`config.mk`:
```
export PLATFORM = asap7
export DESIGN_NAME = cmd_queue
export DESIGN_NICKNAME = d
export VERILOG_FILES = /design/src/rtl/cmd_queue_pkg.sv /design/src/rtl/cmdq_mem.sv /design/src/rtl/cmd_queue.sv
export SDC_FILE = /design/constraint.sdc
export NUM_CORES = 1
export LEC_CHECK = 0
export BUFFER_PORTS_ARGS = -buffer_cell BUFx2_ASAP7_75t_R
export CAP_MARGIN = 25
export CORE_MARGIN = 3
export CORE_UTILIZATION = 45
export CORNER = BC
export DETAILED_ROUTE_END_ITERATION = 12
export PLACE_DENSITY = 0.72
export RECOVER_POWER = 50
export SLEW_MARGIN = 25
export SYNTH_ARGS = -nofsm -noshare
export SYNTH_HDL_FRONTEND = slang
export SYNTH_SLANG_ARGS = --single-unit
```
`constraint.sdc`:
```
# times in ps, capacitances in fF
create_clock -name i_clk -period 355 [get_ports i_clk]
set_clock_uncertainty 15 [all_clocks]
set_input_delay 0 -clock i_clk [delete_from_list [all_inputs] [get_ports i_clk]]
set_output_delay 0 -clock i_clk [all_outputs]
set_load 1 [all_outputs]
```
`src/rtl/cmd_queue_pkg.sv`:
```
// cmd_queue_pkg: system-wide sizing defines and the command word shared by loader, queue and issuer.
`ifndef PROC_COUNT
`define PROC_COUNT 4
`endif
`ifndef BUS_W
`define BUS_W 16
`endif
`ifndef CMDQ_DEPTH
`define CMDQ_DEPTH 16
`endif

package cmd_queue_pkg;
  typedef struct packed {
    logic [3:0]                      op;
    logic [$clog2(`PROC_COUNT)-1:0]  proc;
    logic [`BUS_W-1:0]               addr;
  } cmd_t;
endpackage

```
`src/rtl/cmdq_mem.sv`:
```
// cmdq_mem: DEPTH x CMD_W register array, one write port and one asynchronous read port.
module cmdq_mem #(
  parameter int DEPTH = 16,
  parameter int CMD_W = 8
) (
  input  logic                     clk,
  input  logic                     we,
  input  logic [$clog2(DEPTH)-1:0] waddr,
  input  logic [CMD_W-1:0]         wdata,
  input  logic [$clog2(DEPTH)-1:0] raddr,
  output logic [CMD_W-1:0]         rdata
);
  logic [CMD_W-1:0] mem_q [DEPTH];
  always_ff @(posedge clk) begin
    if (we) mem_q[waddr] <= wdata;
  end
  assign rdata = mem_q[raddr];
endmodule

```
`src/rtl/cmd_queue.sv`:
```
// cmd_queue: FWFT command FIFO feeding the issuer, with occupancy, almost-full, flush and sticky error flags.
import cmd_queue_pkg::*;

module cmd_queue #(
  parameter int DEPTH    = `CMDQ_DEPTH,
  parameter int AF_LEVEL = DEPTH - 2,
  parameter int CMD_W    = $bits(cmd_t)
) (
  input  logic                     i_clk,
  input  logic                     i_rstn,
  input  logic                     i_flush,
  input  logic                     i_wr,
  input  logic [CMD_W-1:0]         i_cmd,
  output logic                     o_full,
  output logic                     o_almost_full,
  input  logic                     i_rd,
  output logic [CMD_W-1:0]         o_cmd,
  output logic                     o_empty,
  output logic [$clog2(DEPTH):0]   o_count,
  output logic                     o_overflow,
  output logic                     o_underflow
);
  localparam int AW = $clog2(DEPTH);
  localparam int PW = AW + 1;
  localparam logic [AW:0] AF = PW'(AF_LEVEL);
  logic [AW:0] wr_ptr_q, wr_ptr_d, rd_ptr_q, rd_ptr_d, count_q, count_d;
  logic        ovf_q, ovf_d, unf_q, unf_d;
  logic        wr_ok, rd_ok;
  // Status comes from state only so the issuer's pop strobe never loops back combinationally.
  assign o_empty       = wr_ptr_q == rd_ptr_q;
  assign o_full        = (wr_ptr_q ^ rd_ptr_q) == {1'b1, {AW{1'b0}}};
  assign o_almost_full = count_q >= AF;
  assign o_count       = count_q;
  assign o_overflow    = ovf_q;
  assign o_underflow   = unf_q;
  assign rd_ok = i_rd & ~o_empty;
  assign wr_ok = i_wr & (~o_full | rd_ok);
  always_comb begin
    wr_ptr_d = i_flush ? '0 : wr_ptr_q + PW'(wr_ok);
    rd_ptr_d = i_flush ? '0 : rd_ptr_q + PW'(rd_ok);
    count_d  = i_flush ? '0 : count_q + PW'(wr_ok) - PW'(rd_ok);
    ovf_d    = ~i_flush & (ovf_q | (i_wr & ~wr_ok));
    unf_d    = ~i_flush & (unf_q | (i_rd & ~rd_ok));
  end
  always_ff @(posedge i_clk) begin
    if (!i_rstn) begin
      wr_ptr_q <= '0;
      rd_ptr_q <= '0;
      count_q  <= '0;
      ovf_q    <= 1'b0;
      unf_q    <= 1'b0;
    end else begin
      wr_ptr_q <= wr_ptr_d;
      rd_ptr_q <= rd_ptr_d;
      count_q  <= count_d;
      ovf_q    <= ovf_d;
      unf_q    <= unf_d;
    end
  end
  cmdq_mem #(.DEPTH(DEPTH), .CMD_W(CMD_W)) u_mem (
    .clk   (i_clk),
    .we    (wr_ok & ~i_flush & i_rstn),
    .waddr (wr_ptr_q[AW-1:0]),
    .wdata (i_cmd),
    .raddr (rd_ptr_q[AW-1:0]),
    .rdata (o_cmd)
  );
endmodule

```
### Word-level counts from Yosys, hierarchy flattened

Memory sizes are Yosys's and may differ from the RTL's. A register that Yosys moved wholly into a read port is not among the register bits.
Cells that the tools add are included.

| cells by class | value |
|---|---|
| bitwise logic cells | 18 |
| order comparisons | 1 |
| equal/unequal tests | 2 |
| multiplexer cells | 3 |
| add/subtract/negate cells | 4 |
| reduce and logical (&&, ||, !) cells | 1 |

Operators with widths:

| operator | count |
|---|---|
| $add 5x1->5 | 3 |
| $and 1x1->1 | 8 |
| $not 1->1 | 6 |
| $eq 5x5->1 | 1 |
| $eq 5x5->1 const B | 1 |
| $ge 5x4->1 const B | 1 |
| $sub 5x1->5 | 1 |
| $xor 5x5->5 | 1 |
| $mux 4 | 1 |
| $or 1x1->1 | 3 |
| $mux 1 | 2 |
| $reduce_or 2->1 | 1 |

| word-level totals | value |
|---|---|
| word-level logic and storage cells | 35 |
| memories kept | 1 |
| input bits | 27 |
| bits in registers | 17 |
| memory bits (writable) | 352 |
| output and inout bits | 32 |

Memory list:

| memory | words | bits a word | read ports | clocked after Yosys merged registers in | wr ports | line | text |
|---|---|---|---|---|---|---|---|
| u_mem.mem_q | 16 | 22 | 1 | 1 | 1 | cmdq_mem.sv:13 | `logic [CMD_W-1:0] mem_q [DEPTH];` |

### Longest topological paths before layout

Gate-level depths: netlist of the first run.

| depth | value |
|---|---|
| depth in word-level cells | 9 |
| gate-level depth with buffers | 13 |

### By module

Synthesis of the first run repeated with hierarchy kept, for this count alone.

| unflattened totals | value |
|---|---|
| cell total of the unflattened synthesis | 1972 |
| area, all modules | 252.744 um^2 |

Modules (own cells, without submodules):

| module | area each (um^2) | cells each | instances | seq. area each (um^2) |
|---|---|---|---|---|
| cmdq_mem | 237.012 | 1847 | 1 | 102.643 |
| cmd_queue | 15.732 | 125 | 1 | 4.957 |

### Least setup slack after synthesis of the first run

No wires, ideal clock.

| timing path | value |
|---|---|
| path type | register to register |
| start | reg wr_ptr_q[2] |
| end | reg count_q[4], in the netlist o_count[4] |
| clock period less this slack | 302.8 ps |
| stages on the path, launching flop included | 14 |
| data arrival time | 272.7 ps |
| path slack | 52.2 ps |
| cells stage by stage | DFFHQNx1 BUFx6f XOR2x2 OR5x1 INVx1 OR3x1 OA21x2 NOR2x1 FAx1 AND4x1 INVx1 OA21x2 XNOR2x2 AND2x2 |

| on the way | value |
|---|---|
| longest elaborated chain between the ends | 7 |
| elaborated cells on any way between the ends | 10 |
| those cells by class | 2 x add/sub; 2 x eq/ne; 6 x bitwise |

Ends and longest elaborated chain:

| what | line | text |
|---|---|---|
| start, declared | cmd_queue.sv:26 | `logic [AW:0] wr_ptr_q, wr_ptr_d, rd_ptr_q, rd_ptr_d, count_q, count_d;` |
| start signal, assigned | cmd_queue.sv:53 | `wr_ptr_q <= wr_ptr_d;` |
| $eq 5x5->1 * | cmd_queue.sv:30 | `assign o_empty = wr_ptr_q == rd_ptr_q;` |
| net o_empty | cmd_queue.sv:18 | `output logic o_empty,` |
| $not 1->1 * | cmd_queue.sv:36 | `assign rd_ok = i_rd & ~o_empty;` |
| $and 1x1->1 * | cmd_queue.sv:36 |  |
| $or 1x1->1 | cmd_queue.sv:37 | `assign wr_ok = i_wr & (~o_full \| rd_ok);` |
| $and 1x1->1 | cmd_queue.sv:37 |  |
| $add 5x1->5 | cmd_queue.sv:41 | `count_d = i_flush ? '0 : count_q + PW'(wr_ok) - PW'(rd_ok);` |
| $sub 5x1->5 * | cmd_queue.sv:41 |  |
| end signal, assigned | cmd_queue.sv:55 | `count_q <= count_d;` |
| end, declared | cmd_queue.sv:26 |  |

Mark *: on every way through the listed nets, which the timed path passes. The rest lies on a longest branch.
A chain may end at the register's enable or synchronous reset.

==> results.md, run 1 <==
- Status: finished with violations
- Failing checks: setup timing
- Unrepaired setup endpoints after global routing: no
- TritonCTS buffer count: 20
- Area Growth Syn to Fin: 6.627%
- # diodes: 0
- Die ar.: ~910 um^2
- Largest family of logic cells by synthesized area: compound AO/OA/AOI/OAI gates
- DRT Pass-1 Iters: 4
- Tcrit/Tclk final: 105.9%
- # setup viols final: 8
- Vias after detailed routing: 18,900
- Synth top area share: between 40% and 50%
- Area leader, netlist: DFFHQNx1
- Die Span Y: roughly 30 um
- Setup WS pre-CTS: 36.76 ps
- Area post-placement: approximately 260 um^2
- Hold Path Class: in2reg
- Vias in the first global route: 16,540
- IO buf count: 58
- Cells taking the most area after synthesis: DFFHQNx1, NAND2x1, OA21x2
- WL per Instance: approximately 2.6 um
- Peak supply drop: about 4.6 mV
- CP peak stage delay: around 57 ps
- Sequential area share after synthesis: around two fifths
- Skew-Pair Late Insertion Delay: 73 ps
- CORE AREA: about 570 um^2
- PD cells: 11,630 nW/um^2
- Worst Tran Pin Value: between 200 and 250 ps
- Setup TNS: -77.58 ps
- Row cnt: slightly below 90
- Worst rel slew slack: about a third
- Post-synthesis compound-gate area fraction: between 20 and 30%
- Hold WS: between 4 and 5 ps
- Max-slew violations: 0
- WP data arrival: roughly 360 ps
- Crit path cell chain: BUFx3 > BUFx8 > OA211x2 > OR3x1 > AND3x1 > AO21x1 > BUFx2
- Max FO, Critical Path: between 70 and 80
- Vias per cell: ~8
- H-tree levels: 1
- I/O pin cnt: between 50 and 60
- Final Hold Viols: 0
- Simple-Gate Fraction of Synth Area: a little under a quarter
- Mapped Area: ~260 um^2
- Aggregate global routing overflow: 0
- Adder-Cell Fraction of Synth Area: less than 1%
- Total Power: 3.250 mW
- Clk root buf: BUFx8
- Share of layout cells above drive strength 1: 37.82%
- DP HPWL: 3.531 mm
- Detailed-route DRC error count: 0
- Max clock buf depth: 3
- Die X-Extent: around 30 um
- CP required: approximately 340 ps
- CTS tree: built
- Crit start category: register
- All-layer global routing usage: under 10%
- DRT iter0 DRCs: around 440
- Clk pin slew, worst setup/hold paths: 17 ps
- Number of synthesized register bits: 369
- Post-Layout Cell Count: ~2,400
- Largest net degree at the start of global routing: 144
- XOR/XNOR Fraction of Synth Area: less than 1%
- Final Instance Area: about 280 um^2
- Maxcap violations: 0
- Detailed Route WL: ~6 mm
- Yosys warning count: 1
- Unique masters post-synth: 31
- Placed Cells: approximately 2,200
- Critical-path top delay cell: OA211x2
- Initial Util: about 46%
- Final #Nets: 2,195
- Fin crit period: 375.9 ps
- Post-Syn Instances: slightly above 2,000
- GPL Wtd Cong: about 0.56
- Max frequency: 2660 MHz
- Endpoint class of the critical path: output pin
- Syn_nets: 2,094
- Fin util: 48.83%
- Mean Syn Cell Area: roughly 0.13 um^2
- Worst setup path class: reg2out
- R2R setup slack: between 8 and 9 ps
- Post-route setup slack: -20.95 ps
- First-pass GRT wire length: around 9.1 mm
- Pleak: slightly above 200 nW
- Fillers: between 2,000 and 3,000
- TritonCTS Sinks: between 300 and 400
- Antenna-violating nets left: 0
## sequential cells by signal, summed over array words and instances, names as in the netlist
register     cells
o_count          5
o_overflow       1
o_underflow      1
rd_ptr_q         5
wr_ptr_q         5
u_mem.mem_q    352
## repair_timing
| item | in CTS | in global routing |
|---|---|---|
| cloned | 0 | 2 |
| hold buffers | 158 | 0 |
| setup buffers | 0 | 4 |
| endpoints found under the setup margin | 19 | 22 |
| pin swaps | 2 | 9 |
| endpoints found under the hold margin | 369 | 0 |
| resized for setup | 7 | 11 |
## synth_stat cells
cell      count
AO21x1      139
NAND2x1     370
OAI21x1      25
AOI21x1       4
OR4x1         8
XOR2x2        5
OR2x2        24
AND5x2        1
OR3x1        68
OA21x2      238
BUFx6f       20
AO211x2       9
NOR3x1        1
XNOR2x1       2
NAND3x1       1
NOR2x1        6
OA211x2     155
AND3x1      176
AND4x1        7
BUFx3        38
XNOR2x2       9
FAx1          1
BUFx12f       7
BUFx4f        3
AND5x1        3
BUFx2       129
INVx1       176
AND2x2        9
DFFHQNx1    369
OR5x1         3
AO21x2       60
## routing by layer
layer | global-route usage (%) | part of all wire, % | vias to the layer above | wire length (um)
M3 | 15.27 | 47 | 1158 | 2852
M1 | - | - | 7125 | -
M5 | 1.135 | 2.2 | 2 | 131
M2 | 19.13 | 39 | 10520 | 2398
M6 | 0 | 0 | 0 | 0
M4 | 1.831 | 12 | 94 | 702
M7 | 0 | 0 | - | 0
## cell usage in the layout (no fill, tap or decap), types with 2 or more instances in the layout
| cell | count |
|---|---|
| AND2x2 | 9 |
| AND3x1 | 176 |
| AND4x1 | 7 |
| AND5x1 | 4 |
| AO211x2 | 9 |
| AO21x1 | 139 |
| AO21x2 | 60 |
| AOI21x1 | 4 |
| BUFx10 | 2 |
| BUFx12 | 3 |
| BUFx16f | 20 |
| BUFx2 | 237 |
| BUFx3 | 25 |
| BUFx4f | 5 |
| BUFx6f | 7 |
| BUFx8 | 6 |
| DFFHQNx1 | 367 |
| DFFHQNx3 | 2 |
| INVx1 | 174 |
| INVx3 | 3 |
| INVx5 | 2 |
| NAND2x1 | 369 |
| NOR2x1 | 6 |
| OA211x2 | 155 |
| OA21x2 | 238 |
| OAI21x1 | 25 |
| OR2x2 | 24 |
| OR3x1 | 68 |
| OR4x1 | 8 |
| OR5x1 | 3 |
| XNOR2x1 | 2 |
| XNOR2x2 | 9 |
| XOR2x2 | 5 |
## where the power goes
group	total (mW)	switching [mW]	internal (mW)	leakage, nW
clock network	1.15	0.561	0.592	7.63
registers	1.71	0.0444	1.66	53.4
logic	0.393	0.165	0.227	146
## worst max-delay path: cells and delay by family, from the launching register on
kind / cells / cell delay [ps]
buffers and inverters: 3 / 60
AOI/OAI and AO/OA: 2 / 75
DFF: 1 / 55
and+or+nand+nor: 2 / 34
## area by class of cell
cell class                 count  area [um^2]  share of cell area, %
clock inverter                 5       0.4228                 0.1513
tap                          176        5.132                  1.837
inverter                     176        7.757                  2.776
multi-input combinational   1324        128.8                  46.09
clock buffer                  29        7.450                  2.667
timing repair buffer         276        22.19                  7.942
sequential                   369        107.7                  38.53
## cell families (layout without fill, tap and decap cells)
group / Yosys count / in the layout
buffers and inverters: 373 / 486
adders and majority gates: 1 / 1
DFF: 369 / 369
xor gates and xnor gates: 16 / 16
and+or+nand+nor: 677 / 677
AOI/OAI and AO/OA: 630 / 630
## worst paths after layout
| path | startpoint | endpoint | cells past startpoint |
|---|---|---|---|
| min | i_cmd[1] | u_mem.mem_q[5][1]$_DFFE_PP_ | 7 |
| min reg2reg | u_mem.mem_q[10][0]$_DFFE_PP_ | u_mem.mem_q[10][0]$_DFFE_PP_ | 2 |
| max reg2reg | rd_ptr_q[1]$_SDFF_PP0_ | u_mem.mem_q[4][0]$_DFFE_PP_ | 7 |
| max | rd_ptr_q[0]$_SDFF_PP0_ | o_cmd[18] | 7 |
No activity file was read; power rests on OpenSTA's default activity.
==> inputs of run 2 (changes only) <==
CORE_UTILIZATION = 28   (was 45)
PLACE_DENSITY = 0.54   (was 0.72)
==> run 2 against run 1 <==
  * First-iteration DRC count shrank 16%
  * Utilization shrank 17 points
  * Register-to-register slack gained 18 ps
  * Sequential share of layout area shrank 1.6 points
  * Combinational power grew 2%
  * Global-route usage shrank 2.0 points
  * Critical endpoint is now o_cmd[19]
  * Clock power grew 10%
  * Die area grew 47%
  * Cell area grew 4.3%
  * The flow now finishes without violations
  * Critical path depth grew 2
  * Power grew 3.9%
==> results.md, run 2 (synthesis results as in run 1) <==
- Status: completed
- Final Hold Viols: 0
- PD cells: roughly 12,000 nW/um^2
- CORE AREA: 924.3 um^2
- Register area: between 100 and 150 um^2
- DP HPWL: 3.946 mm
- Skew-Pair Late Insertion Delay: 73 ps
- Clk root buf: BUFx8
- Die ar.: roughly 1300 um^2
- Fin util: between 30% and 40%
- Reg2reg end: o_count[4]$_SDFF_PP0_
- Crit start category: register
- I/O pin cnt: between 50 and 60
- Max FO, Critical Path: 42
- Total Power: ~3.4 mW
- CP required: approximately 340 ps
- TritonCTS buffer count: 20
- Area Growth Syn to Fin: 11.18%
- CP bufs+invs: 4
- DRT Pass-1 Iters: 4
- Max frequency: approximately 2900 MHz
- HP Start: i_cmd[11]
- Multi-input logic area: 129.3 um^2
- DRT iter0 DRCs: ~370
- # setup viols final: 0
- CTS tree: built
- Delay-heaviest family, CP: buffers and inverters
- M2 wire length: roughly 3.0 mm
- Row cnt: between 100 and 150
- Worst Hold End: u_mem.mem_q[8][11]$_DFFE_PP_
- Hold Path Class: in2reg
- Initial Util: between 20% and 30%
- Worst rel slew slack: 54.55%
- Register-to-Register Path Depth: 13
- Commonest cells after routing, fill and taps aside: DFFHQNx1, NAND2x1, OA21x2
- Peak supply drop: around 4.2 mV
- Largest net degree at the start of global routing: ~110
- Vias after detailed routing: between 15,000 and 20,000
- Max reg flops: about 350
- Hold Path Stages: 6
- Detailed-route DRC error count: 0
- Hold WS: roughly 3.0 ps
- Tcrit/Tclk final: just under 100%
- Max clock buf depth: 3
- Critical-path top delay cell: DFFHQNx3
- Vias per cell: slightly below 8
- Endpoint class of the critical path: output pin
- H-tree levels: 1
- Vias in the first global route: between 15,000 and 20,000
- # diodes: 0
- Die X-Extent: 36.59 um
- Die Span Y: between 30 and 40 um
- Crit path cell chain: BUFx3 > BUFx10 > BUFx16f > NAND2x1 > OA211x2 > OR3x1 > AND3x1 > AO21x1 > BUFx2
- All-layer global routing usage: 5.758%
- Fin crit period: roughly 350 ps
- Antenna-violating nets left: 0
- Most common cell after layout, fill and taps aside: DFFHQNx1
- R2R setup slack: ~27 ps
- CP peak stage delay: approximately 51 ps
- Final #Nets: 2,230
- WL per Instance: 2.799 um
- IO buf count: between 50 and 60
- Share of layout cells above drive strength 1: between 30% and 40%
- TritonCTS Sinks: 369
- Largest Register: u_mem.mem_q
- GPL Wtd Cong: around 0.54
- DR WL M3: 3.225 mm
- Aggregate global routing overflow: 0
- Fillers: 4,155
- Max-slew violations: 0
- Clk pin slew, worst setup/hold paths: 18 ps
- Post-route setup slack: between 4 and 5 ps
- Detailed Route WL: 6.990 mm
- Maxcap violations: 0
- Pleak: between 200 and 250 nW
- First-pass GRT wire length: 9.933 mm
- Worst setup path class: reg2out
- Reg2reg start: rd_ptr_q[0]$_SDFF_PP0_
- Worst Tran Pin Value: between 100 and 150 ps
- M4 wire length: a little under 700 um
- WP data arrival: around 340 ps
- Setup WS pre-CTS: approximately 27 ps
[run 2: cell count changes in the layout (fill, tap and decap cells not counted), sizes merged]
cell / before / now
BUF: 305 / 342
[run 2: through the flow]
step | instance area, um^2 | TNS [ps] | std cells
final | 291.3 | 0 | 2497
after floorplan | 262.0 | 0 | 2066
after global routing | 291.3 | -10.02 | 2497
after global placement | 263.8 | 0 | 2273
after detailed placement | 263.8 | 0 | 2273
after CTS | 284.7 | 0 | 2465
[run 2: layer usage]
| layer | part of all wire (%) | track usage (%) |
|---|---|---|
| M7 | 0 | 0 |
| M6 | 0 | 0 |
| M5 | 1.1 | 0.5182 |
| M4 | 9.7 | 1.612 |
| M3 | 46 | 11.30 |
| M2 | 43 | 14.39 |
[run 2: timing repair]
action,in CTS,in global routing
setup buffers,0,12
gates resized for setup,10,55
pin swaps,0,26
endpoints found under the setup margin,22,22
hold buffers,154,0
hold endpoints to repair,369,0
cloned,2,18
[run 2: worst min-delay path, cell delays in order]
cell    delay (ps)
BUFx2           12
BUFx2           14
BUFx2           14
BUFx2           13
BUFx2           24
OA21x2          21
[run 2: how the worst max path moves through the flow]
stage | start | endpoint | slack [ps] | depth (start not counted)
6_report | rd_ptr_q[0]$_SDFF_PP0_ | o_cmd[19] | 4 | 9
5_1_grt | rd_ptr_q[1]$_SDFF_PP0_ | o_cmd[8] | -3 | 9
4_1_cts | rd_ptr_q[0]$_SDFF_PP0_ | o_cmd[15] | 0.2 | 6
3_5_place_dp | rd_ptr_q[0]$_SDFF_PP0_ | o_count[4]$_SDFF_PP0_ | 27 | 12
3_3_place_gp | rd_ptr_q[0]$_SDFF_PP0_ | o_count[4]$_SDFF_PP0_ | 22 | 12
2_1_floorplan | wr_ptr_q[2]$_SDFF_PP0_ | o_count[4]$_SDFF_PP0_ | 52 | 13
[run 2: area by class of cell]
type / count / area share, %
clock inverter: 4 / 0.1001
timing repair buffer: 310 / 10.01
sequential: 369 / 36.96
timing repair inverter: 1 / 0.04004
inverter: 176 / 2.703
multi-input combinational: 1324 / 44.39
clock buffer: 32 / 2.983
tap: 281 / 2.813
[run 2: report_power, final]
part	internal, mW	leakage (nW)	switching [mW]
sequential	1.66	53.4	0.0444
combinational	0.231	161	0.170
clock	0.692	8.78	0.578
==> inputs of run 3 (changes only) <==
CORE_UTILIZATION = 50   (was 28)
PLACE_DENSITY = 0.78   (was 0.54)
REMOVE_ABC_BUFFERS = 1   (was unset)
SETUP_SLACK_MARGIN = 15.0   (was unset)
==> run 3 against run 2 <==
  * Fmax decreased by 8.1%
  * Power decreased by 1.9%
  * Worst hold slack improved by 0.73 ps
  * First-iteration DRC count increased by 58%
  * Clock power decreased by 4%
  * Utilization increased by 24 points
  * The flow now finishes with violations (setup timing)
  * Setup slack got worse by 31 ps
  * Register-to-register slack got worse by 20 ps
  * Count of clock-buffer cells in the layout decreased by 3
  * Non-clock buffer count decreased by 24
==> results.md, run 3 (synthesis results as in run 1) <==
- I/O pin cnt: 59
- Post-route setup slack: -26.81 ps
- PD cells: approximately 12,000 nW/um^2
- Max reg flops: about 350
- Clk root buf: BUFx8
- Die Span Y: between 20 and 30 um
- Worst Tran Pin Value: 275.4 ps
- TritonCTS buffer count: 20
- Max frequency: 2619 MHz
- Detailed-route DRC error count: 0
- Final Hold Viols: 0
- Initial Util: 51.19%
- IO buf count: 58
- Clk pin slew, worst setup/hold paths: ~19 ps
- DRT iter0 DRCs: approximately 590
- DP HPWL: around 3.5 mm
- CTS tree: built
- Vias in the first global route: 16,690
- Fillers: roughly 2,500
- Skew-Pair Late Insertion Delay: between 70 and 80 ps
- H-tree levels: 1
- Total Power: approximately 3.3 mW
- DRT Pass-1 Iters: 4
- Crit start category: register
- Final #Nets: roughly 2,200
- Detailed Route WL: 5.935 mm
- First-pass GRT wire length: a little under 9 mm
- M4 GRT Util: about 2.2%
- # diodes: 0
- CORE AREA: between 500 and 600 um^2
- Post-Layout Cell Count: approximately 2,400
- Unrepaired setup endpoints after global routing: yes
- Status: finished with violations
- Hold Path Class: in2reg
- Largest Register: u_mem.mem_q
- GRT busiest layer: M2
- Most common cell after layout, fill and taps aside: DFFHQNx1
- CP required: between 300 and 400 ps
- Vias after detailed routing: 18,760
- Antenna-violating nets left: 0
- Die X-Extent: between 20 and 30 um
- Final Instance Area: 281.9 um^2
- Max clock buf depth: 3
- Failing checks: setup timing
- # setup viols final: 5
- Max FO, Critical Path: ~80
- Area post-placement: approximately 260 um^2
- M3 track demand over resource: 16.36%
- Worst rel slew slack: between 10 and 15%
- WL per Instance: between 2 and 3 um
- Largest net degree at the start of global routing: 120
- Aggregate global routing overflow: 0
- Commonest cells after routing, fill and taps aside: DFFHQNx1, NAND2x1, OA21x2
- Area Growth Syn to Fin: 7.601%
- Maxcap violations: 0
- Worst setup path class: reg2out
- Vias per cell: 7.958
- Endpoint class of the critical path: output pin
- Share of layout cells above drive strength 1: 38.38%
- Pleak: 211.0 nW
- GPL Wtd Cong: roughly 0.57
- Max-slew violations: 0
- Hold WS: 3.726 ps
- All-layer global routing usage: under 10%
- Peak supply drop: just under 5 mV
- Die ar.: roughly 830 um^2
- WP data arrival: 367 ps
- Row cnt: 83
- Fin crit period: approximately 380 ps
- GR Util M2: between 10% and 20%
- Placed Cells: roughly 2,200
- TritonCTS Sinks: between 300 and 400
- Tcrit/Tclk final: 107.6%
## run 3: report_power, final
group | switching [mW] | total, mW | internal, mW
registers | 0.0454 | 1.70 | 1.66
clock network | 0.578 | 1.22 | 0.641
logic | 0.161 | 0.389 | 0.228
## run 3: path summary, 6_finish.rpt
check                          startpoint                            end  slack (ps)  depth (start not counted)
min reg2reg  u_mem.mem_q[10][6]$_DFFE_PP_   u_mem.mem_q[10][6]$_DFFE_PP_          30                          2
min                             i_cmd[17]   u_mem.mem_q[0][17]$_DFFE_PP_           4                          7
max reg2reg        rd_ptr_q[1]$_SDFF_PP0_  u_mem.mem_q[12][14]$_DFFE_PP_           7                          7
max                rd_ptr_q[0]$_SDFF_PP0_                      o_cmd[13]         -27                          6
## run 3: final cells by class
cell class	instances	area, um^2	area share (%)
Tap cell	166	4.841	1.717
Clock inverter	7	1.108	0.3930
Clock buffer	29	7.946	2.818
Timing Repair Buffer	286	23.47	8.326
Multi-Input combinational cell	1324	129.2	45.82
Sequential cell	369	107.6	38.17
Inverter	176	7.757	2.751
## run 3: worst max-delay path: stages, from the launching register on
cell and delay [ps]:
DFFHQNx3 59, BUFx16f 23, OA211x2 64, OR3x1 22
AND3x1 13, AO21x1 15, BUFx2 14
## run 3: per-stage QoR
stage / TNS, ps / utilization, % / worst slack (ps)
3_5_place_dp: 0 / 50.74 / 35.19
5_1_grt: -8.394 / 55.08 / -8.394
2_1_floorplan: -234031 / - / -717.2
4_1_cts: 0 / 54.85 / 16.29
3_3_place_gp: 0 / 50.74 / 34.57
6_report: -89.26 / 55.08 / -26.81
## run 3: timing repair
item                                    CTS  global route
pin swaps                                 0            26
hold buffers                            157             0
resized for setup                         7            21
gates cloned                              1             2
setup buffers                             0             6
endpoints found under the hold margin   369             0
endpoints found under the setup margin   22            22
## run 3: per-layer routing
layer	vias up	share of wire [%]	routed length (um)
M1	7145	-	-
M2	10180	37	2195
M3	1357	48	2830
M4	77	14	819
M5	0	1.5	89
M6	0	0	0
M7	-	0	0
